## config.mk

```make
export PLATFORM = asap7
export DESIGN_NAME = uart_tx_arbiter
export DESIGN_NICKNAME = d
export VERILOG_FILES = /design/src/rtl/uart_tx_arbiter.sv
export SDC_FILE = /design/constraint.sdc
export NUM_CORES = 1
export LEC_CHECK = 0
export BUFFER_PORTS_ARGS = -buffer_cell BUFx3_ASAP7_75t_R
export CAP_MARGIN = 20
export CORE_ASPECT_RATIO = 2
export CORE_MARGIN = 2
export CORE_UTILIZATION = 40
export CORNER = TC
export CTS_CLUSTER_SIZE = 14
export DETAILED_ROUTE_END_ITERATION = 8
export GPL_TIMING_DRIVEN = 0
export PLACE_DENSITY = 0.74
export SKIP_CTS_REPAIR_TIMING = 1
export SLEW_MARGIN = 10
export SYNTH_ARGS = -nofsm -noshare
export SYNTH_HDL_FRONTEND = slang
export SYNTH_SLANG_ARGS = --single-unit
```

## constraint.sdc

```tcl
# times in ps, capacitances in fF
create_clock -name clk -period 300 [get_ports clk]
set_input_delay 90 -clock clk [delete_from_list [all_inputs] [get_ports clk]]
set_output_delay 90 -clock clk [all_outputs]
set_load 2 [all_outputs]
```

## src/rtl/uart_tx_arbiter.sv

```systemverilog
// rtl/uart_tx_arbiter.sv - round-robin, message-granular arbiter sharing one UART TX byte port
// An owner keeps the TX path until it hands over a last byte or stalls for TIMEOUT cycles.
module uart_tx_arbiter #(
    parameter int N_REQ   = 4,
    parameter int DATA_W  = 8,
    parameter int TIMEOUT = 2160
) (
    input  logic                    clk,
    input  logic                    rst_n,
    input  logic [N_REQ-1:0]        req_valid,
    input  logic [N_REQ*DATA_W-1:0] req_data,
    input  logic [N_REQ-1:0]        req_last,
    output logic [N_REQ-1:0]        req_ready,
    output logic [N_REQ-1:0]        grant,
    output logic                    tx_valid,
    output logic [DATA_W-1:0]       tx_data,
    input  logic                    tx_ready,
    output logic                    timeout
);

    localparam int PW = (N_REQ > 1) ? $clog2(N_REQ) : 1;
    localparam int CW = $clog2(TIMEOUT);
    localparam logic [CW-1:0] C_STALL_LAST = CW'(TIMEOUT - 1);

    typedef enum logic {
        S_IDLE,
        S_LOCK
    } state_t;

    state_t            r_state;
    state_t            w_state_nxt;
    logic [PW-1:0]     r_owner;
    logic [PW-1:0]     w_owner_nxt;
    logic [PW-1:0]     r_rr_ptr;
    logic [PW-1:0]     w_rr_nxt;
    logic [N_REQ-1:0]  r_grant;
    logic [N_REQ-1:0]  w_grant_nxt;
    logic [CW-1:0]     r_stall_cnt;
    logic [CW-1:0]     w_stall_nxt;
    logic              r_timeout;
    logic              w_timeout_nxt;

    logic [PW-1:0]     w_pick;
    logic              w_pick_found;
    logic              w_owner_valid;
    logic              w_owner_last;
    logic              w_xfer;

    function automatic logic [PW-1:0] wrap_idx(input int v);
        return PW'(v % N_REQ);
    endfunction

    // Walk from the farthest candidate to the nearest so the nearest valid index wins.
    always_comb begin
        w_pick       = '0;
        w_pick_found = 1'b0;
        for (int i = N_REQ; i >= 1; i--) begin
            if (req_valid[wrap_idx(int'(r_rr_ptr) + i)]) begin
                w_pick       = wrap_idx(int'(r_rr_ptr) + i);
                w_pick_found = 1'b1;
            end
        end
    end

    assign w_owner_valid = req_valid[r_owner];
    assign w_owner_last  = req_last[r_owner];
    assign w_xfer        = (r_state == S_LOCK) && w_owner_valid && tx_ready;

    always_comb begin
        w_state_nxt   = r_state;
        w_owner_nxt   = r_owner;
        w_rr_nxt      = r_rr_ptr;
        w_grant_nxt   = r_grant;
        w_stall_nxt   = r_stall_cnt;
        w_timeout_nxt = 1'b0;
        case (r_state)
            S_IDLE: begin
                w_stall_nxt = '0;
                if (w_pick_found) begin
                    w_owner_nxt         = w_pick;
                    w_grant_nxt         = '0;
                    w_grant_nxt[w_pick] = 1'b1;
                    w_state_nxt         = S_LOCK;
                end
            end
            S_LOCK: begin
                if (w_xfer) begin
                    w_stall_nxt = '0;
                    if (w_owner_last) begin
                        w_rr_nxt    = r_owner;
                        w_grant_nxt = '0;
                        w_state_nxt = S_IDLE;
                    end
                end else if (!w_owner_valid) begin
                    // Only an absent byte counts as a stall; a busy UART does not.
                    if (r_stall_cnt == C_STALL_LAST) begin
                        w_timeout_nxt = 1'b1;
                        w_rr_nxt      = r_owner;
                        w_grant_nxt   = '0;
                        w_stall_nxt   = '0;
                        w_state_nxt   = S_IDLE;
                    end else if (r_stall_cnt != '1) begin
                        w_stall_nxt = r_stall_cnt + 1'b1;
                    end
                end
            end
            default: begin
                w_state_nxt = S_IDLE;
                w_grant_nxt = '0;
            end
        endcase
    end

    always_ff @(posedge clk or negedge rst_n) begin
        if (!rst_n) begin
            r_state     <= S_IDLE;
            r_owner     <= '0;
            r_rr_ptr    <= PW'(N_REQ - 1);
            r_grant     <= '0;
            r_stall_cnt <= '0;
            r_timeout   <= 1'b0;
        end else begin
            r_state     <= w_state_nxt;
            r_owner     <= w_owner_nxt;
            r_rr_ptr    <= w_rr_nxt;
            r_grant     <= w_grant_nxt;
            r_stall_cnt <= w_stall_nxt;
            r_timeout   <= w_timeout_nxt;
        end
    end

    always_comb begin
        req_ready = '0;
        tx_valid  = 1'b0;
        tx_data   = '0;
        if (r_state == S_LOCK) begin
            req_ready[r_owner] = tx_ready;
            tx_valid           = w_owner_valid;
            tx_data            = req_data[int'(r_owner)*DATA_W +: DATA_W];
        end
    end

    assign grant   = r_grant;
    assign timeout = r_timeout;

endmodule
```

# Yosys cells after proc, flatten, opt, wreduce, memory -nomap -nowiden
# Cells that the tools add are included.
# op_classes
add_sub_neg,5
n_mul,0
n_div,0
magnitude_cmp,8
eq_ne,9
shift,1
n_mux,52
bitwise,2
reduce_logical,9
# ops
operator,n
$mux 12,4
$shiftx 32x6->8,1
$mux 4,6
$pmux 12 s2,1
$mux 1,22
$lt 2x3->1 const B,6
$mux 2,8
$add 12x1->12 const B,1
$bmux 1 s2,6
$eq 12x12->1 const B,1
$ne 12x12->1 const B,1
$mux 8,1
$pmux 4 s2,1
$reduce_and 4->1,2
$add 2x1->2 const B,2
$add 2x2->2 const B,2
$and 4x4->4,1
$demux 1 s2,2
$ge 2x1->1 const B,2
$logic_and 1x1->1,4
$ne 2x2->1 const B,2
$ne 4x1->1 const B,1
$reduce_and 2->1,2
$ne 3x1->1 const B,1
other kinds (6),6
# totals
register_bits,22
latch_bits,0
ramBits,0
rom_bits,0
inputBits,43
out_inout_bits,18
elab_cells,92
mem_count,0

# Depth between registers and ports, before layout
# logic_depth
depth_word,13
ltp_mapped,8
depth_no_buf,6

# Least setup slack after synthesis
# OpenSTA, ideal clock, no wires.
# synth_timing
kind,reg2reg
start,reg r_stall_cnt[2]
end,reg r_stall_cnt[9]
setup_time_ps,20.5
arrival_ps,320.6
required_ps,279.5
slack_ps,-41.2
stages_incl_launch_ff,8
path_buffers,1
period_less_slack_ps,341.2
cell_sequence,DFFASRHQNx1 -> OR4x1 -> OR4x1 -> OR4x1 -> INVx1 -> AO21x1 -> BUFx2 -> AO221x2
# synth_via
elab_chain_cells,6
elab_cells_between_ends,10
cone_classes,add/sub: 1; eq/ne: 3; mux: 5; reduce/logical: 1
# synth_rtl
item,line_no,source
"start, declared",38,logic [CW-1:0] r_stall_cnt;
"start signal, assigned",127,r_stall_cnt <= w_stall_nxt;
$add 12x1->12,103,w_stall_nxt = r_stall_cnt + 1'b1;
$mux 12,102,end else if (r_stall_cnt != '1) begin
$mux 12,96,if (r_stall_cnt == C_STALL_LAST) begin
$mux 12,94,end else if (!w_owner_valid) begin
$mux 12,87,if (w_xfer) begin
$pmux 12 s2,76,case (r_state)
# Parallel ways exist; a longest one is shown, timed or not. The select of a mux whose other input is x is not followed.
# A chain may end at the register's enable or synchronous reset.

# Worst setup path in the final report
# layout_timing
start,reg r_owner[1]
end,out tx_data[0]
# layout_via
elab_chain_cells,2
# layout_rtl
item,line_no,source
"start, declared",32,logic [PW-1:0] r_owner;
"start signal, assigned",124,r_owner <= w_owner_nxt;
$shiftx 32x6->8,139,tx_data = req_data[int'(r_owner)*DATA_W +: DATA_W];
$mux 8,136,if (r_state == S_LOCK) begin
"end, declared",16,"output logic [DATA_W-1:0] tx_data,"
# Every way passes these cells.

==> flow_metrics.env <==
export IMPL_outcome="finished, violations left"
export IMPL_failed_checks="negative setup slack"
export IMPL_row_count=41
export IMPL_clock_skew_ps=3.90
export IMPL_worst_slew_pin_slew_ps=71.0
export IMPL_portBuffers=60
export IMPL_synth_top_area_cell="DFFASRHQNx1"
export IMPL_ys_flop_type="DFFASRHQNx1"
export IMPL_clk_latency_ps=54
export IMPL_routed_wl_um=696
export IMPL_layout_drive_gt1_share_pct=53.2
export IMPL_clock_sinks=22
export IMPL_tritoncts="built"
export IMPL_slowest_stage="DFFASRHQNx1"
export IMPL_die_h_um=15.5
export IMPL_pwr_share_comb_pct=77.6
export IMPL_path_common_cell="BUFx6f"
export IMPL_fp_dieArea_um2=151
export IMPL_finalSetupViolCount=30
export IMPL_whs_ps=34.4
export IMPL_h_tree_depth=1
export IMPL_ctsRootBufferMaster="BUFx4"
export IMPL_powerDensity_nw_per_um2=19200
export IMPL_rsz0062_at_grt="true"
export IMPL_seqPwrFrac_pct=16.0
export IMPL_synth_seq_cells=22
export IMPL_internal_power_w=0.000456
export IMPL_syn_area_per_cell_um2=0.122
export IMPL_hold_path_class="input pin to asynchronous set/reset pin"
export IMPL_cp_top_family="flip-flops"
export IMPL_wl_per_cell_um=1.71
export IMPL_drtIter0Drc=32
export IMPL_final_common_cell="BUFx3"
export IMPL_clkPwrFrac_pct=6.4
export IMPL_maxSlewHeadroom_pct=77.8
export IMPL_io_pins=61
export IMPL_critPathCaptureType="output pin"
export IMPL_critPathLaunchType="flip-flop"
export IMPL_drtAntennaViolNets=0
export IMPL_max_stage_delay_ps=64
export IMPL_place_ws_ps=-53.1
export IMPL_vias_per_cell=5.83
export IMPL_path_max_fanout=7
export IMPL_crit_required_ps=210
export IMPL_grt_pass1_wl_um=1030
export IMPL_ff_latch_area_um2=8.34
export IMPL_crit_chain="BUFx6f > BUFx6f > AND2x2 > AO21x1 > OR2x2 > OA211x2 > BUFx6f"
export IMPL_clkTransAtPathRegs_ps=26
export IMPL_yosys_warnings=1
export IMPL_finalHoldViolations=0
export IMPL_drc=0
export IMPL_netlist_area_um2=26.4
export IMPL_period_share_pct=124
export IMPL_setup_ws_ps=-72.8
export IMPL_clock_fmax_mhz=2680
export IMPL_leakage_nw=32.6
export IMPL_core_area_um2=62.8
export IMPL_netlist_cell_type_count=30
export IMPL_vias=2372
export IMPL_synth_top_cell_area_share_pct=31.6
export IMPL_grt_max_degree=23
export IMPL_gr_total_overflow=0
export IMPL_synthTopCellsByArea="DFFASRHQNx1 (32%), AND2x2 (11%), AO21x1 (8.0%)"
export IMPL_drtPass1Iterations=4
export IMPL_start_util_pct=42.0
export IMPL_cts_buffer_depth=2
export IMPL_cp_buffers_inverters=3
export IMPL_gp_congestion=0.522
export IMPL_synthCells=217
export IMPL_fillers=346
export IMPL_diodes=0
export IMPL_vdd_drop_max_mv=10.1
export IMPL_critPathArrivalTime_ps=283
export IMPL_grt_pass1_vias=2205
export IMPL_final_cell_mix="BUFx3 (70), AND2x2 (31), INVx1 (25), AO21x1 (23)"
export IMPL_drv_cap=0
export IMPL_final_min_clock_period_ps=373
export IMPL_post_dp_hpwl_um=557
export IMPL_area_growth_syn_to_layout_pct=47.4
export IMPL_tns_ps=-1055
export IMPL_drv_slew=0
export IMPL_sw_frac_of_total_pct=39.0
export IMPL_multi_input_area_um2=16.1
export IMPL_die_x_um=9.74
export IMPL_crit_start="r_owner[1]"
export IMPL_fin_nets=369
export IMPL_synth_async_reset_ratio_pct=100
export IMPL_reg2reg_from="r_stall_cnt[0]"
export IMPL_path_class="flip-flop to output pin"
export IMPL_grtUsageTotal_pct=5.11
export IMPL_p_switching_w=0.000292
export IMPL_cts_made_buffers=3
export IMPL_yosysSeqAreaShare_pct=31.6
## layer usage
| layer | wire (um) | GRT usage (%) | share of wire (%) | vias to the layer above |
|---|---|---|---|---|
| M7 | 0 | 0 | 0 | - |
| M6 | 0 | 0 | 0 | 0 |
| M5 | 28 | 2.00 | 4.0 | 0 |
| M4 | 87 | 3.05 | 13 | 25 |
| M3 | 377 | 11.7 | 54 | 131 |
| M2 | 203 | 7.89 | 29 | 1262 |
| M1 | - | - | - | 954 |
## state kept, by name (all words and copies together) (netlist names)
| register | cells |
|---|---|
| r_stall_cnt | 12 |
| r_rr_ptr | 2 |
| grant | 4 |
| r_state | 1 |
| r_owner | 2 |
| timeout | 1 |
## Yosys cell counts (3+ instances only)
library cell,instances
OR2x2,10
NAND2x1,6
INVx1,28
AO221x2,7
AO21x1,24
OR4x1,6
BUFx2,9
AND4x1,4
AND2x2,33
OA211x2,11
OA21x2,5
DFFASRHQNx1,22
NOR2x1,13
OAI22x1,4
AO221x1,3
AND3x1,14
## cells by family (layout without fill, tap and decap cells)
| kind of cell | count (synthesis) | in the layout | synth area share (%) |
|---|---|---|---|
| other | 1 | 22 | 0.166 |
| buffers and inverters | 39 | 126 | 8.24 |
| AOI/OAI and AO/OA | 63 | 63 | 28.1 |
| and+or+nand+nor | 92 | 92 | 31.8 |
| DFF | 22 | 22 | 31.6 |
## stage by stage
| step | power, W | cell area, um2 | utilization [%] | std cells |
|---|---|---|---|---|
| 2_1_floorplan | 0.000463 | 27.4 | - | 238 |
| 3_3_place_gp | 0.000573 | 35.0 | 55.8 | 380 |
| 3_5_place_dp | 0.000576 | 35.0 | 55.8 | 380 |
| 4_1_cts | 0.000623 | 35.4 | 56.4 | 384 |
| 5_1_grt | 0.000775 | 38.9 | 62.0 | 407 |
| 6_report | 0.000748 | 38.9 | 62.0 | 407 |
## area by class of cell
cell class                      count  share of cell area, %
Buffer                             11                   3.52
Clock buffer                        3                  0.787
Tie cell                           22                   2.47
Multi-Input combinational cell    155                   41.4
Inverter                           28                   3.26
Timing Repair Buffer               83                   20.8
Clock inverter                      1                  0.187
Sequential cell                    22                   21.4
Tap cell                           82                   6.15
## final timing paths
kind                              endpoint  slack [ps]  depth (start not counted)
max                             tx_data[0]         -73                          7
min                        r_stall_cnt[10]          34                          1
max reg2reg                 r_stall_cnt[4]         -28                          8
min reg2reg                       grant[1]          57                          1
max in group asynchronous      r_rr_ptr[1]         221                          1
min in group clk                  grant[1]          57                          1
## power by group through the flow
stage | Combinational, W | Clock, W | Sequential, W
final | 0.000580 | 0.0000480 | 0.000119
after global routing | 0.000603 | 0.0000513 | 0.000121
after global placement | 0.000443 | 0 | 0.000130
after detailed placement | 0.000447 | 0 | 0.000129
after CTS | 0.000446 | 0.0000483 | 0.000128
after floorplan | 0.000338 | 0 | 0.000125
Power figures use the tool's default switching activity.
